`src/rtl/mmio_pkg.sv`:
```
// mmio_pkg: shared constants and channel state types for the keyboard/VGA bus responder.
package mmio_pkg;
    localparam int WORD_W = 32;
    localparam logic [31:0] KBD_ADDR = 32'h0000_1000;
    localparam logic [31:0] VGA_ADDR = 32'h0000_2000;
    localparam logic [7:0] CH_LF = 8'h0A;
    localparam logic [7:0] CH_CR = 8'h0D;
    localparam logic [7:0] CH_BS = 8'h08;
    localparam logic [7:0] CH_SP = 8'h20;
    typedef enum logic {R_IDLE, R_RESP} r_state_t;
    typedef enum logic {W_IDLE, W_RESP} w_state_t;
endpackage

```
`src/rtl/sync_fifo.sv`:
```
// sync_fifo: small synchronous FIFO with show-ahead head; a push into a full FIFO
// is accepted only when a pop frees the slot in the same cycle.
module sync_fifo #(
    parameter int WIDTH = 8,
    parameter int DEPTH = 8
) (
    input  logic             clk,
    input  logic             rst,
    input  logic             push,
    input  logic             pop,
    input  logic [WIDTH-1:0] din,
    output logic [WIDTH-1:0] head,
    output logic             empty,
    output logic             full
);
    localparam int AW = $clog2(DEPTH);
    logic [WIDTH-1:0] r_mem [DEPTH];
    logic [AW-1:0] r_wp, r_rp;
    logic [AW:0] r_count;
    logic w_push, w_pop;
    assign empty  = r_count == '0;
    assign full   = r_count == (AW+1)'(DEPTH);
    assign head   = r_mem[r_rp];
    assign w_pop  = pop && !empty;
    assign w_push = push && (!full || w_pop);
    always_ff @(posedge clk) begin
        if (w_push) r_mem[r_wp] <= din;
    end
    always_ff @(posedge clk or negedge rst) begin
        if (!rst) begin
            r_wp    <= '0;
            r_rp    <= '0;
            r_count <= '0;
        end else begin
            if (w_push) r_wp <= r_wp + 1'b1;
            if (w_pop) r_rp <= r_rp + 1'b1;
            r_count <= r_count + (AW+1)'(w_push) - (AW+1)'(w_pop);
        end
    end
endmodule

```
`src/rtl/kbd_vga_responder.sv`:
```
// kbd_vga_responder: bus responder serving keyboard reads from a scan-code FIFO
// and VGA character writes into character memory at a hardware cursor.
module kbd_vga_responder #(
    parameter int                 WORD_W     = mmio_pkg::WORD_W,
    parameter logic [WORD_W-1:0] KBD_ADDR   = mmio_pkg::KBD_ADDR,
    parameter logic [WORD_W-1:0] VGA_ADDR   = mmio_pkg::VGA_ADDR,
    parameter int                 FIFO_DEPTH = 8,
    parameter int                 COLS       = 70,
    parameter int                 ROWS       = 30
) (
    input  logic                          clk,
    input  logic                          rst,
    input  logic                          r_enable,
    input  logic [WORD_W-1:0]             r_addr,
    input  logic [2:0]                    r_mode,
    output logic [WORD_W-1:0]             r_data,
    output logic                          r_ready,
    input  logic                          w_enable,
    input  logic [WORD_W-1:0]             w_addr,
    input  logic [2:0]                    w_mode,
    input  logic [WORD_W-1:0]             w_data,
    output logic                          w_ready,
    input  logic                          kbd_valid,
    input  logic [7:0]                    kbd_code,
    output logic                          cm_we,
    output logic [$clog2(ROWS*COLS)-1:0]  cm_addr,
    output logic [7:0]                    cm_data,
    output logic                          overflow
);
    import mmio_pkg::*;
    localparam int AW = $clog2(ROWS*COLS);
    localparam int RW = $clog2(ROWS);
    localparam int CW = $clog2(COLS);
    r_state_t r_rd_state, w_rd_next;
    w_state_t r_wr_state, w_wr_next;
    logic [7:0] w_head, w_ch, w_cm_data_nx;
    logic w_empty, w_full, w_pop, w_rd_kbd, w_rd_go;
    logic w_wr_go, w_vga, w_nl, w_bs, w_cm_we_nx;
    logic [RW-1:0] r_row, w_row_nx, w_row_inc;
    logic [CW-1:0] r_col, w_col_nx, w_col_wr;
    logic [AW-1:0] w_cm_addr_nx;
    logic w_unused;
    assign w_unused = ^{r_mode, w_mode, w_data[WORD_W-1:8]};
    sync_fifo #(.WIDTH(8), .DEPTH(FIFO_DEPTH)) u_fifo (
        .clk(clk), .rst(rst), .push(kbd_valid), .pop(w_pop), .din(kbd_code),
        .head(w_head), .empty(w_empty), .full(w_full)
    );
    // A keyboard read stalls in R_IDLE until a code is available.
    always_comb begin
        w_rd_kbd  = r_addr == KBD_ADDR;
        w_rd_go   = r_rd_state == R_IDLE && r_enable && (!w_rd_kbd || !w_empty);
        w_pop     = w_rd_go && w_rd_kbd;
        w_rd_next = w_rd_go ? R_RESP : R_IDLE;
    end
    always_ff @(posedge clk or negedge rst) begin
        if (!rst) begin
            r_rd_state <= R_IDLE;
            r_data     <= '0;
            overflow   <= 1'b0;
        end else begin
            r_rd_state <= w_rd_next;
            if (w_rd_go) r_data <= w_rd_kbd ? {{(WORD_W-8){1'b0}}, w_head} : '0;
            if (kbd_valid && w_full && !w_pop) overflow <= 1'b1;
        end
    end
    assign r_ready = r_rd_state == R_RESP;
    always_comb begin
        w_wr_go      = r_wr_state == W_IDLE && w_enable;
        w_wr_next    = w_wr_go ? W_RESP : W_IDLE;
        w_vga        = w_wr_go && w_addr == VGA_ADDR;
        w_ch         = w_data[7:0];
        w_nl         = w_ch == CH_LF || w_ch == CH_CR;
        w_bs         = w_ch == CH_BS;
        w_row_inc    = r_row == RW'(ROWS-1) ? '0 : r_row + 1'b1;
        w_col_wr     = w_bs ? r_col - 1'b1 : r_col;
        w_cm_addr_nx = AW'(int'(r_row) * COLS + int'(w_col_wr));
        w_cm_data_nx = w_bs ? CH_SP : w_ch;
        w_cm_we_nx   = 1'b0;
        w_row_nx     = r_row;
        w_col_nx     = r_col;
        if (w_vga) begin
            if (w_nl) begin
                w_col_nx = '0;
                w_row_nx = w_row_inc;
            end else if (w_bs) begin
                w_cm_we_nx = r_col != '0;
                w_col_nx   = r_col != '0 ? w_col_wr : r_col;
            end else begin
                w_cm_we_nx = 1'b1;
                w_col_nx   = r_col == CW'(COLS-1) ? '0 : r_col + 1'b1;
                w_row_nx   = r_col == CW'(COLS-1) ? w_row_inc : r_row;
            end
        end
    end
    always_ff @(posedge clk or negedge rst) begin
        if (!rst) begin
            r_wr_state <= W_IDLE;
            r_row      <= '0;
            r_col      <= '0;
            cm_we      <= 1'b0;
            cm_addr    <= '0;
            cm_data    <= '0;
        end else begin
            r_wr_state <= w_wr_next;
            r_row      <= w_row_nx;
            r_col      <= w_col_nx;
            cm_we      <= w_cm_we_nx;
            if (w_cm_we_nx) begin
                cm_addr <= w_cm_addr_nx;
                cm_data <= w_cm_data_nx;
            end
        end
    end
    assign w_ready = r_wr_state == W_RESP;
endmodule
```
`config.mk`:
```
export PLATFORM = ihp-sg13g2
export DESIGN_NAME = kbd_vga_responder
export DESIGN_NICKNAME = d
export VERILOG_FILES = /design/src/rtl/mmio_pkg.sv /design/src/rtl/sync_fifo.sv /design/src/rtl/kbd_vga_responder.sv
export SDC_FILE = /design/constraint.sdc
export NUM_CORES = 1
export LEC_CHECK = 0
export ABC_AREA = 1
export BUFFER_PORTS_ARGS = -buffer_cell sg13g2_buf_4
export CORE_ASPECT_RATIO = 1.1
export CORE_MARGIN = 18
export CORE_UTILIZATION = 30
export DETAILED_ROUTE_END_ITERATION = 12
export PLACE_DENSITY_LB_ADDON = 0.25
export SLEW_MARGIN = 25
export SYNTH_ARGS = -nofsm -noshare
export SYNTH_HDL_FRONTEND = slang
export SYNTH_SLANG_ARGS = --single-unit
```
`constraint.sdc`:
```
create_clock -name clk -period 3.3 [get_ports clk]
set_input_delay 0.825 -clock clk [delete_from_list [all_inputs] [get_ports clk]]
set_output_delay 0.825 -clock clk [all_outputs]
set_load 0.03 [all_outputs]
```
-- Yosys cells after proc, flatten, opt, wreduce, memory -nomap -nowiden
Memory sizes are Yosys's and may differ from the RTL's.
Index checks and enable logic that the tools add are counted.
- memory bits (writable): 64
- output and inout port bits: 56
- bits in registers: 78
- memories kept: 1
- input port bits: 115
- memory list (name ; depth ; bits a word ; rd ports ; clocked after Yosys merged registers in ; wr ports ; line ; source):
    u_fifo.r_mem ; 8 ; 8 ; 1 ; 0 ; 1 ; sync_fifo.sv:17 ; logic [WIDTH-1:0] r_mem [DEPTH];
- $add $sub $neg: 8
- bitwise gates (word level): 2
- eq/ne operators: 10
- multiplexer cells: 18
- reduce and logical (&&, ||, !) cells: 21
- $mul: 1
- operators by type and width (operator ; number):
    $mux W7 ; 5
    $eq A32 B13 Y1 const B ; 1
    $eq A32 B14 Y1 const B ; 1
    $eq A8 B4 Y1 const B ; 3
    $mux W5 ; 4
    $mux W8 ; 2
    $add A12 B7 Y12 ; 1
    $mul A5 B6 Y11 const B ; 1
    $logic_and A1 B1 Y1 ; 9
    $add A7 B1 Y7 const B ; 1
    $eq A7 B7 Y1 const B ; 1
    $mux W1 ; 7
    $reduce_bool A7 Y1 ; 1
    $sub A7 B1 Y7 const B ; 1
    $add A3 B1 Y3 const B ; 2
    $add A5 B1 Y5 const B ; 1
    $eq A5 B5 Y1 const B ; 1
    $add A4 B1 Y4 ; 1
    $eq A4 B4 Y1 const B ; 1
    $logic_not A1 Y1 ; 4
    $logic_not A4 Y1 ; 1
    $sub A4 B1 Y4 ; 1
    $logic_or A1 B1 Y1 ; 3
    $ne A3 B2 Y1 const B ; 1
    5 further kinds ; 6

-- Longest topological paths before layout
Gate-level depths: netlist (run 1).
- depth in word-level cells: 10
- mapped depth: 22

-- By module
Synthesis (run 1) repeated with hierarchy kept, for this count alone.
- cells, all modules: 772
- area, all modules: 11595.4 um^2
- modules (own cells, without submodules) (module ; seq. area each (um^2) ; cells each ; area an instance (um^2) ; times used):
    sync_fifo ; 3625.2 ; 383 ; 6417.2 ; 1
    kbd_vga_responder ; 2155.5 ; 389 ; 5178.2 ; 1

-- Worst setup path after synthesis (run 1)
Ideal clock, no wire load.
- path type: in2reg
- from: in r_addr[18]
- to: mem u_fifo.r_mem[3][6]
- path buffers: 3
- cell stages on the path: 14
- arrival: 2.035 ns
- setup slack: 1.137 ns
- cells stage by stage: nor4_1 nand4_1 nor2_2 a21oi_2 nand2_1 buf_8 nand3_1 nand2_2 nor2_2 nand3_1 buf_4 buf_8 nand2_1 o21ai_1
- word-level cells in the longest chain between the ends: 10
- ends and longest elaborated chain (element ; line ; source):
    start, declared ; kbd_vga_responder.sv:14 ; input logic [WORD_W-1:0] r_addr,
    $eq A32 B13 Y1 ; kbd_vga_responder.sv:50 ; w_rd_kbd = r_addr == KBD_ADDR;
    $logic_not A1 Y1 ; kbd_vga_responder.sv:51 ; w_rd_go = r_rd_state == R_IDLE && r_enable && (!w_rd_kbd || !w_empty);
    $logic_or A1 B1 Y1 ; kbd_vga_responder.sv:51 ;
    $logic_and A1 B1 Y1 ; kbd_vga_responder.sv:51 ;
    via w_rd_go ; kbd_vga_responder.sv:37 ; logic w_empty, w_full, w_pop, w_rd_kbd, w_rd_go;
    $logic_and A1 B1 Y1 ; kbd_vga_responder.sv:52 ; w_pop = w_rd_go && w_rd_kbd;
    $logic_and A1 B1 Y1 ; sync_fifo.sv:24 ; assign w_pop = pop && !empty;
    $logic_or A1 B1 Y1 ; sync_fifo.sv:25 ; assign w_push = push && (!full || w_pop);
    $logic_and A1 B1 Y1 ; sync_fifo.sv:25 ;
    $mux W1 ; sync_fifo.sv:27 ; if (w_push) r_mem[r_wp] <= din;
    $mux W1 (implied by the code) ; sync_fifo.sv:27 ;
    end, declared ; sync_fifo.sv:17 ;
The timed path passes the listed nets, and every way through them passes these cells.

-- Worst setup path in the final report (run 1)
- from: in r_addr[14]
- to: mem u_fifo.r_mem[7][7]
The elaborated chain is that of the path after synthesis.

==> results of run 1 <==
==> metal layers <==
metal   up-vias  share of wire, %  track usage [%]
Metal1     3016                 -                -
Metal2     2449                54             14.5
Metal3       28                45             9.96
Metal4        0              0.70                0
Metal5        -                 0                0
==> registers in the layout, summed over array words and instances, names as in the netlist <==
signal / count
cm_we: 1
cm_data: 8
cm_addr: 12
u_fifo.r_rp: 3
r_row: 5
r_col: 7
u_fifo.r_mem: 64
overflow: 1
r_ready: 1
w_ready: 1
r_data: 8
u_fifo.r_count: 4
u_fifo.r_wp: 3
==> power by group <==
group,total (mW),internal [mW],switching [mW]
logic,0.620,0.285,0.335
registers,2.62,2.48,0.142
clock network,2.01,1.44,0.566
total,5.25,4.21,1.04
==> worst paths after layout <==
path | from | to | slack, ns | cells past startpoint
worst max-delay path | r_addr[14] | u_fifo.r_mem[7][7]$_DFFE_PP_ | 0.94 | 14
worst min-delay path | w_ready$_DFF_PN0_ | w_ready$_DFF_PN0_ | 0.28 | 1
worst max register to register | u_fifo.r_count[1]$_DFF_PN0_ | u_fifo.r_mem[6][7]$_DFFE_PP_ | 1.41 | 11
worst min register to register | w_ready$_DFF_PN0_ | w_ready$_DFF_PN0_ | 0.28 | 1
max in group asynchronous | rst | cm_addr[6]$_DFFE_PN0P_ | 2.00 | 3
min in group asynchronous | rst | u_fifo.r_count[2]$_DFF_PN0_ | 0.68 | 1
==> critical path: stages <==
cell and delay [ns]:
buf_4 0.06, nor4_1 0.29, nand4_1 0.18, nor2_2 0.10, a21oi_2 0.16, nand2_1 0.16
nand3_1 0.13, nand2_2 0.12, nor3_2 0.06, nand2_2 0.05, buf_1 0.14, buf_1 0.19
nand2_1 0.08, o21ai_1 0.04
==> final cells by class <==
cell class	instances	area (um2)	share of cell area, %
clock inverter	10	54.4	0.358
timing repair buffer	159	2000	13.1
inverter	66	367	2.41
clock buffer	49	1500	9.88
sequential	118	5780	38.0
tie	88	639	4.20
multi-input combinational	520	4880	32.1
==> layout by cell type, fill, tap and decap left out, types with 9 or more instances in the layout <==
cell,count
nor4_1,19
nand3_1,26
nor2b_1,12
buf_8,33
mux2_1,9
xnor2_1,24
dfrbpq_1,118
inv_1,72
a21oi_1,30
tielo,24
nor2_1,42
o21ai_1,105
a22oi_1,15
tiehi,64
nand2b_1,13
nor3_1,10
buf_16,16
nand2_2,20
nand2_1,142
buf_1,42
buf_4,116
==> kinds of logic (layout without fill, tap and decap cells) <==
logic type,after synthesis,after routing,share of synthesized area [%]
XOR/XNOR,31,31,3.87
multiplexers,9,9,1.40
AND/OR/NAND/NOR,315,315,23.0
AO/OA/AOI/OAI,165,165,13.7
buffers and inverters,126,284,8.21
other,2,88,0.125
flip-flops,118,118,49.7
==> per-stage QoR <==
step / cell area, um2 / hold slack, ns / power [mW] / util (%)
final: 15200 / 0.282 / 5.25 / 39.8
after global routing: 15200 / 0.299 / 5.48 / 39.8
after CTS: 15200 / 0.285 / 5.29 / 39.8
after detailed placement: 13700 / 0.276 / 3.26 / 35.8
after global placement: 13700 / 0.265 / 3.25 / 35.8
after floorplan: 12300 / 0.265 / 3.08 / -
==> impl_metrics.tcl, run 1 <==
set metrics [dict create \
    cts_tree "built" \
    ant_nets 0 \
    relSlewSlack_pct 80.7 \
    ctsResizeCount 0 \
    fin_skew_ns 0.0108 \
    cap_viol_max_count 0 \
    cts.reportedPaths.clkPinSlew_ns 0.02 \
    drtPass1Iterations 4 \
    post-cts-setup-buffers 0 \
    syn-instance-count 766 \
    rsz0062_at_grt "false" \
    areaGrowthSynthToFinish_pct 30.9 \
    max_freq_mhz 424 \
    clock_latency_ns 0.37 \
    dieArea_um2 54300 \
    antenna_found_initial 0 \
    yosys_warnings 1 \
    n_tap_cell 0 \
    ys.flop_type "dfrbpq_1" \
    timing.final.crit_share_pct 71.5 \
    grt_pass1_vias 5701 \
    drv_fanout 1 \
    die_x_um 224 \
    violations "fanout limit" \
    drc_errors 0 \
    cts-root-buf "buf_8" \
    cp.arrival_ns 2.59 \
    routed_via_density 5.44 \
    cts_htree_levels 5 \
    cts_buffers 49 \
    worst_pin_slew_ns 0.483 \
    setup_tns_ns 0 \
    grt_max_degree 17 \
    hold_buffers 0 \
    num_vias 5493 \
    gp_congestion 0.552 \
    place_ws_ns 0.506 \
    setup_viol 0 \
    status "finished, violations left" \
    hold_viol_final 0 \
    synth_common_cells "nand2_1 (142), dfrbpq_1 (118), o21ai_1 (105)" \
    initial_core_util_pct 30.4 \
    fillCellCount 2417 \
    cp-end-kind "register" \
    finalMaxSlewViolations 0 \
    drt-metal2-wl_mm 13.1 \
    fin_nets 1117 \
    wl_per_cell_um 24.1 \
    netlist-cell-type-count 34 \
    num_antenna_cells 0 \
    synth.avg_cell_area_um2 15.2 \
    portBuffers 116 \
    dp_hpwl_mm 19.1 \
    final-instance-count-excl-fill 1010 \
    power_density_nw_per_um2 345 \
    synth_area_leaders "dfrbpq_1 (50%), nand2_1 (8.9%), o21ai_1 (8.2%), xnor2_1 (3.0%), inv_1 (2.9%)" \
    rows 54 \
    wl_metal3_mm 11.0 \
    drt_iter0_drc 206 \
    yosysTopAreaCell "dfrbpq_1" \
    leakagePower_nw 1530 \
    ios 171 \
    fin_ws_ns 0.939 \
    cts_buffer_depth 3 \
    syn_area_um2 11600 \
    ir_drop_v 0.00447 \
    route.metal4.wl_um 170 \
    drt-total-wl_mm 24.3 \
    track_usage_pct 5.99 \
    cp_max_fo 8 \
    ys_seq_elements 118 \
    holdCritPathClass "reg2reg" \
    dieHeight_um 243 \
    place_inst 951 \
    crit_type "in2reg" \
    period_minus_slack_ns 2.36 \
    drive_gt1_share_pct 19.7 \
    cp-start-kind "input port" \
    synth.yosys.seq_area_share_pct 49.7 \
    cts_sinks 118 \
    grt_pass1_wl_mm 37.3 \
    critical_path_required_ns 3.53 \
    netlist.area_leader.share_pct 49.7 \
    grt_overflow 0 \
    yosysMostFrequentCell "nand2_1" \
    core_um2 38200 \
]
Power figures use the tool's default switching activity.
==> run 2: changes to the inputs <==
--- a/config.mk
+++ b/config.mk
@@ -5,7 +5,7 @@
 export SDC_FILE = /design/constraint.sdc
 export NUM_CORES = 1
 export LEC_CHECK = 0
-export ABC_AREA = 1
+export ABC_AREA = 0
 export BUFFER_PORTS_ARGS = -buffer_cell sg13g2_buf_4
 export CORE_ASPECT_RATIO = 1.1
 export CORE_MARGIN = 18
==> constraint.sdc (replaced) <==
create_clock -name clk -period 2.25 [get_ports clk]
set_input_delay 0.5625 -clock clk [delete_from_list [all_inputs] [get_ports clk]]
set_output_delay 0.5625 -clock clk [all_outputs]
set_load 0.03 [all_outputs]
==> run 2 against run 1 <==
Net effect:
- the flow still finishes with violations (fanout limit)
- combinational power is 65% higher
- utilization is 0.99 points higher
- non-clock buffer count is 71 higher
- die area is 3.4% higher
- worst setup slack worse by 0.78 ns
- critical path depth stayed put
- synthesized cell count is 14% lower
- worst hold slack worse by 0.018 ns
- largest cell class unchanged
==> impl_metrics.tcl, run 2 <==
set metrics [dict create \
    clock_latency_ns 0.37 \
    violations "fanout limit" \
    period_minus_slack_ns 2.09 \
    yosysTopAreaCell "dfrbpq_1" \
    grt_pass1_wl_mm 39.0 \
    cp-end-kind "register" \
    gp_congestion 0.471 \
    yosys_warnings 1 \
    rsz0062_at_grt "false" \
    antenna_found_initial 0 \
    routed_via_density 5.56 \
    cap_viol_max_count 0 \
    die_x_um 227 \
    reg2reg_slack_ns 0.16 \
    cts_tree "built" \
    synth.yosys.seq_area_share_pct 47.8 \
    holdCritPathClass "reg2reg" \
    drc_errors 0 \
    finalMaxSlewViolations 0 \
    drt-total-wl_mm 25.4 \
    synth.avg_cell_area_um2 18.3 \
    critical_path_required_ns 2.50 \
    ir_drop_v 0.00981 \
    hold_buffers 0 \
    wl_per_cell_um 26.6 \
    dieHeight_um 247 \
    ctsResizeCount 0 \
    relSlewSlack_pct 83.6 \
    rows 55 \
    cts_buffer_depth 3 \
    layout_common_cells "buf_4 (121), dfrbpq_1 (118), buf_1 (95)" \
    worst-path-buf-inv 4 \
    critPathCapture "cm_addr[9]$_DFFE_PN0P_" \
    hold_viol_final 0 \
    rr_worst_depth 12 \
    cp_slowest_cell "a221oi_1" \
    regArea_um2 5780 \
    largestRegisters "u_fifo.r_mem (64), cm_addr (12)" \
    cp-start-kind "input port" \
    place_ws_ns -0.195 \
    power_density_nw_per_um2 488 \
    cts_buffers 49 \
    areaGrowthSynthToFinish_pct 34.0 \
    yosysMostFrequentCell "dfrbpq_1" \
    syn_area_um2 12100 \
    crit_start "w_data[0]" \
    multi_input_area_um2 5470 \
    synth_common_cells "dfrbpq_1 (118), mux2_1 (82), buf_1 (71)" \
    n_tap_cell 0 \
    drt_iter0_drc 196 \
    leakagePower_nw 1580 \
    worst-path-stages 14 \
    regMostFlops "u_fifo.r_mem" \
    ys.flop_type "dfrbpq_1" \
    r2r_start "r_col[1]$_DFFE_PN0P_" \
    cp_max_fo 8 \
    dieArea_um2 56100 \
    drv_fanout 1 \
    dp_hpwl_mm 19.8 \
    timing.final.crit_share_pct 93.0 \
    route.metal4.wl_um 261 \
    netlist.area_leader.share_pct 47.8 \
    initial_core_util_pct 30.5 \
    crit_type "in2reg" \
    synth_area_leaders "dfrbpq_1 (48%), mux2_1 (12%), mux4_1 (5.0%), buf_1 (4.3%), o21ai_1 (3.4%)" \
    netlist-cell-type-count 38 \
    cp_slowest_stage_delay_ns 0.26 \
    status "finished, violations left" \
    core_um2 39700 \
    num_vias 5314 \
    final_common_cell "buf_4" \
    fin_nets 1063 \
    holdWs_ns 0.264 \
    cts.reportedPaths.clkPinSlew_ns 0.02 \
    portBuffers 116 \
    crit_family "compound AO/OA/AOI/OAI gates" \
    fin_ws_ns 0.158 \
    grt_overflow 0 \
    max_freq_mhz 478 \
    drt-metal2-wl_mm 14.5 \
    cts_sinks 118 \
    top_layer_used "Metal4" \
    syn-instance-count 662 \
    ios 171 \
    grt_max_degree 17 \
    r2r_end "cm_addr[9]$_DFFE_PN0P_" \
    drive_gt1_share_pct 20.4 \
    cp_cell_sequence "buf_4 > or4_1 > nor3_2 > buf_2 > a221oi_1 > nand3_1 > a221oi_1 > a221oi_1 > nor4_2 > buf_2 > buf_1 > nand2_1 > a22oi_1 > nand2_1" \
    ant_nets 0 \
    cts_htree_levels 5 \
    num_antenna_cells 0 \
    worst_pin_slew_ns 0.411 \
    fillCellCount 2448 \
    cts-root-buf "buf_8" \
    fin_skew_ns 0.00726 \
    track_usage_pct 6.02 \
    cp.arrival_ns 2.34 \
    largest_register_ffs 64 \
    drtPass1Iterations 4 \
    path_common_cell "a221oi_1" \
    setup_viol 0 \
    ys_seq_elements 118 \
    wl_metal3_mm 10.7 \
    finalPower_mw 7.92 \
    grt_pass1_vias 5767 \
    utilization_pct 40.8 \
]
[run 2: cell types whose count changed after synthesis, sizes merged, moves of 8 or more]
| cell | previous run | this run |
|---|---|---|
| a21oi | 31 | 15 |
| buf | 60 | 81 |
| inv | 66 | 29 |
| mux2 | 9 | 83 |
| mux4 | 0 | 16 |
| nand2 | 162 | 52 |
| nor2 | 49 | 27 |
| nor4 | 19 | 27 |
| o21ai | 105 | 45 |
[run 2: worst min-delay path by stage]
| stage | start | endpoint | slack [ns] | cells after the start |
|---|---|---|---|---|
| after floorplan | u_fifo.r_count[1]$_DFF_PN0_ | u_fifo.r_count[1]$_DFF_PN0_ | 0.27 | 1 |
| final | w_ready$_DFF_PN0_ | w_ready$_DFF_PN0_ | 0.26 | 1 |
| after CTS | w_ready$_DFF_PN0_ | w_ready$_DFF_PN0_ | 0.26 | 1 |
| after detailed placement | w_ready$_DFF_PN0_ | w_ready$_DFF_PN0_ | 0.26 | 1 |
| after global placement | w_ready$_DFF_PN0_ | w_ready$_DFF_PN0_ | 0.26 | 1 |
| after global routing | w_ready$_DFF_PN0_ | w_ready$_DFF_PN0_ | 0.29 | 1 |
[run 2: kinds of logic (layout without fill, tap and decap cells)]
family	after synthesis	count (layout)	share of synthesized area, %
buf+inv	110	318	6.85
other cells	2	88	0.120
mux	99	99	17.5
simple gates	209	209	16.0
flops	118	118	47.8
compound gates	92	92	7.87
xor+xnor	32	32	3.84
[run 2: metrics by stage]
stage | cells | cell area [um2] | TNS (ns)
floorplan | 748 | 12700 | -0.140
global placement | 895 | 14600 | -0.652
detailed placement | 895 | 14600 | -0.793
CTS | 954 | 16200 | 0
global route | 956 | 16200 | 0
finish | 956 | 16200 | 0
[run 2: repair_timing]
| action | in CTS | in global routing |
|---|---|---|
| endpoints found under the setup margin | 0 | 1 |
| setup buffers | 0 | 2 |
| hold endpoints to repair | 0 | 0 |
[run 2: final cells by class]
cell class	count	share of cell area, %
Clock buffer	49	9.28
Clock inverter	10	0.336
Inverter	29	0.996
Multi-Input combinational cell	432	33.8
Sequential cell	118	35.6
Tie cell	88	3.94
Timing Repair Buffer	230	16.0
[run 2: worst register-to-register path, delay by kind of cell (launching register included)]
| family | cells | stage delay (ns) |
|---|---|---|
| buffers and inverters | 3 | 0.42 |
| AO/OA/AOI/OAI | 4 | 0.76 |
| AND/OR/NAND/NOR | 5 | 0.52 |
| flip-flops | 1 | 0.27 |
[run 2: power breakdown]
group	switching, mW	internal [mW]
Combinational	0.343	0.680
Sequential	0.223	3.72
Clock	0.838	2.12
Total	1.40	6.51
[run 2: per-layer routing]
metal / vias up / global-route usage, %
Metal2: 2362 / 15.1
Metal3: 36 / 9.48
Metal4: 0 / 0.0539
Metal5: - / 0
Metal1: 2916 / -
==> run 3: changes to the inputs <==
--- a/config.mk
+++ b/config.mk
@@ -7,7 +7,6 @@
 export LEC_CHECK = 0
 export ABC_AREA = 0
 export BUFFER_PORTS_ARGS = -buffer_cell sg13g2_buf_4
-export CORE_ASPECT_RATIO = 1.1
 export CORE_MARGIN = 18
 export CORE_UTILIZATION = 30
 export DETAILED_ROUTE_END_ITERATION = 12
==> run 3 against run 2 <==
Net effect:
- the run still ends with fanout limit unresolved
- worst setup slack better by 0.017 ns
- critical path depth down 2
- non-clock buffer count down 4
- final cell count down 0.42%
- routed wire length up 2.0%
- clock-buffer cell count unchanged
- highest routed layer unchanged
==> impl_metrics.tcl, run 3 (same netlist as run 2, synthesis figures left out) <==
set metrics [dict create \
    final-instance-count-excl-fill 952 \
    track_usage_pct 6.13 \
    layout_common_cells "buf_4 (121), dfrbpq_1 (118), buf_1 (89)" \
    period_minus_slack_ns 2.07 \
    antenna_found_initial 0 \
    ios 171 \
    cts_buffers 49 \
    core_um2 39300 \
    fin_skew_ns 0.00869 \
    dp_hpwl_mm 20.2 \
    ir_drop_v 0.0117 \
    grt_pass1_vias 5650 \
    drive_gt1_share_pct 20.7 \
    routed_via_density 5.59 \
    final_common_cell "buf_4" \
    status "finished, violations left" \
    place_ws_ns -0.201 \
    place_inst 893 \
    cts_sinks 118 \
    hold_buffers 0 \
    cp-end-kind "register" \
    ctsResizeCount 0 \
    holdCritPathClass "reg2reg" \
    rows 52 \
    drv_fanout 1 \
    fin_ws_ns 0.175 \
    cts_htree_levels 5 \
    timing.final.crit_share_pct 92.2 \
    fillCellCount 2402 \
    worst_pin_slew_ns 0.397 \
    drtPass1Iterations 4 \
    hold_viol_final 0 \
    cp_max_fo 8 \
    cts-root-buf "buf_8" \
    areaGrowthSynthToFinish_pct 33.7 \
    rsz0062_at_grt "false" \
    cts.reportedPaths.clkPinSlew_ns 0.02 \
    cp-start-kind "input port" \
    portBuffers 116 \
    cap_viol_max_count 0 \
    drt-total-wl_mm 25.9 \
    clock_latency_ns 0.37 \
    drc_errors 0 \
    max_freq_mhz 482 \
    cp_cell_sequence "buf_4 > or4_1 > nor3_2 > mux2_2 > nand3_1 > a221oi_1 > a221oi_1 > nor4_2 > buf_2 > nand2b_1 > a21oi_2 > nand3b_1" \
    wl_per_cell_um 27.2 \
    n_tap_cell 0 \
    fin_nets 1059 \
    cp.arrival_ns 2.31 \
    finalMaxSlewViolations 0 \
    ant_nets 0 \
    dieArea_um2 56100 \
    regMostFlops "u_fifo.r_mem" \
    setup_viol 0 \
    drt_iter0_drc 259 \
    largestRegisters "u_fifo.r_mem (64), cm_addr (12)" \
    post-cts-setup-buffers 0 \
    cp_slowest_cell "or4_1" \
    gp_congestion 0.462 \
    grt_pass1_wl_mm 39.3 \
    cts_tree "built" \
    cp_slowest_stage_delay_ns 0.23 \
    die_x_um 237 \
    crit_type "in2reg" \
    path_common_cell "a221oi_1" \
    relSlewSlack_pct 84.2 \
    critical_path_required_ns 2.49 \
    leakagePower_nw 1560 \
    cts_buffer_depth 3 \
    setup_tns_ns 0 \
    num_vias 5320 \
    utilization_pct 41.1 \
    grt_max_degree 17 \
    dieHeight_um 237 \
    largest_register_ffs 64 \
    grt_overflow 0 \
    violations "fanout limit" \
    initial_core_util_pct 30.8 \
    power_density_nw_per_um2 490 \
    num_antenna_cells 0 \
    holdWs_ns 0.268 \
]
run 3: cell types whose count changed in the layout (fill, tap and decap cells not counted):
cell	before	now
buf_1	95	89
buf_2	12	15
buf_8	35	34
run 3: final cells by class:
cell class	instances	area, um2	area share [%]
clock inverter	10	54.4	0.337
multi-input combinational	432	5470	33.8
sequential	118	5780	35.7
inverter	29	161	0.998
timing repair buffer	226	2560	15.8
clock buffer	49	1500	9.30
tie	88	639	3.95
run 3: worst max-delay path: cells and delay by family:
family / cells / cell delay, ns
AND/OR/NAND/NOR: 6 / 0.92
multiplexers: 1 / 0.16
buffers and inverters: 2 / 0.24
AO/OA/AOI/OAI: 3 / 0.43
run 3: path summary, 6_finish.rpt:
kind / startpoint / end / slack, ns / cells after the start
setup / recovery: w_data[5] / cm_addr[10]$_DFFE_PN0P_ / 0.18 / 12
hold reg to reg: w_ready$_DFF_PN0_ / w_ready$_DFF_PN0_ / 0.27 / 1
min in group asynchronous: rst / cm_data[3]$_DFFE_PN0P_ / 0.42 / 1
hold / removal: w_ready$_DFF_PN0_ / w_ready$_DFF_PN0_ / 0.27 / 1
max in group asynchronous: rst / u_fifo.r_count[2]$_DFF_PN0_ / 1.27 / 4
setup reg to reg: r_row[1]$_DFFE_PN0P_ / cm_addr[10]$_DFFE_PN0P_ / 0.25 / 12
run 3: metal layers:
metal,wire length [um],track usage (%),up-vias
Metal3,10800,9.73,48
Metal4,417,0,0
Metal1,-,-,2913
Metal5,0,0,-
Metal2,14700,15.4,2359
run 3: where the power goes:
group          switching [mW]  internal, mW
Clock                   0.839          2.12
Combinational           0.343         0.675
Sequential              0.235          3.72
Total                    1.42          6.51
run 3: metrics by stage:
step | total power, mW | area, um2
3_5_place_dp | 5.00 | 14600
6_report | 7.93 | 16200
5_1_grt | 8.23 | 16200
4_1_cts | 8.00 | 16200
2_1_floorplan | 4.67 | 12700
3_3_place_gp | 4.98 | 14600
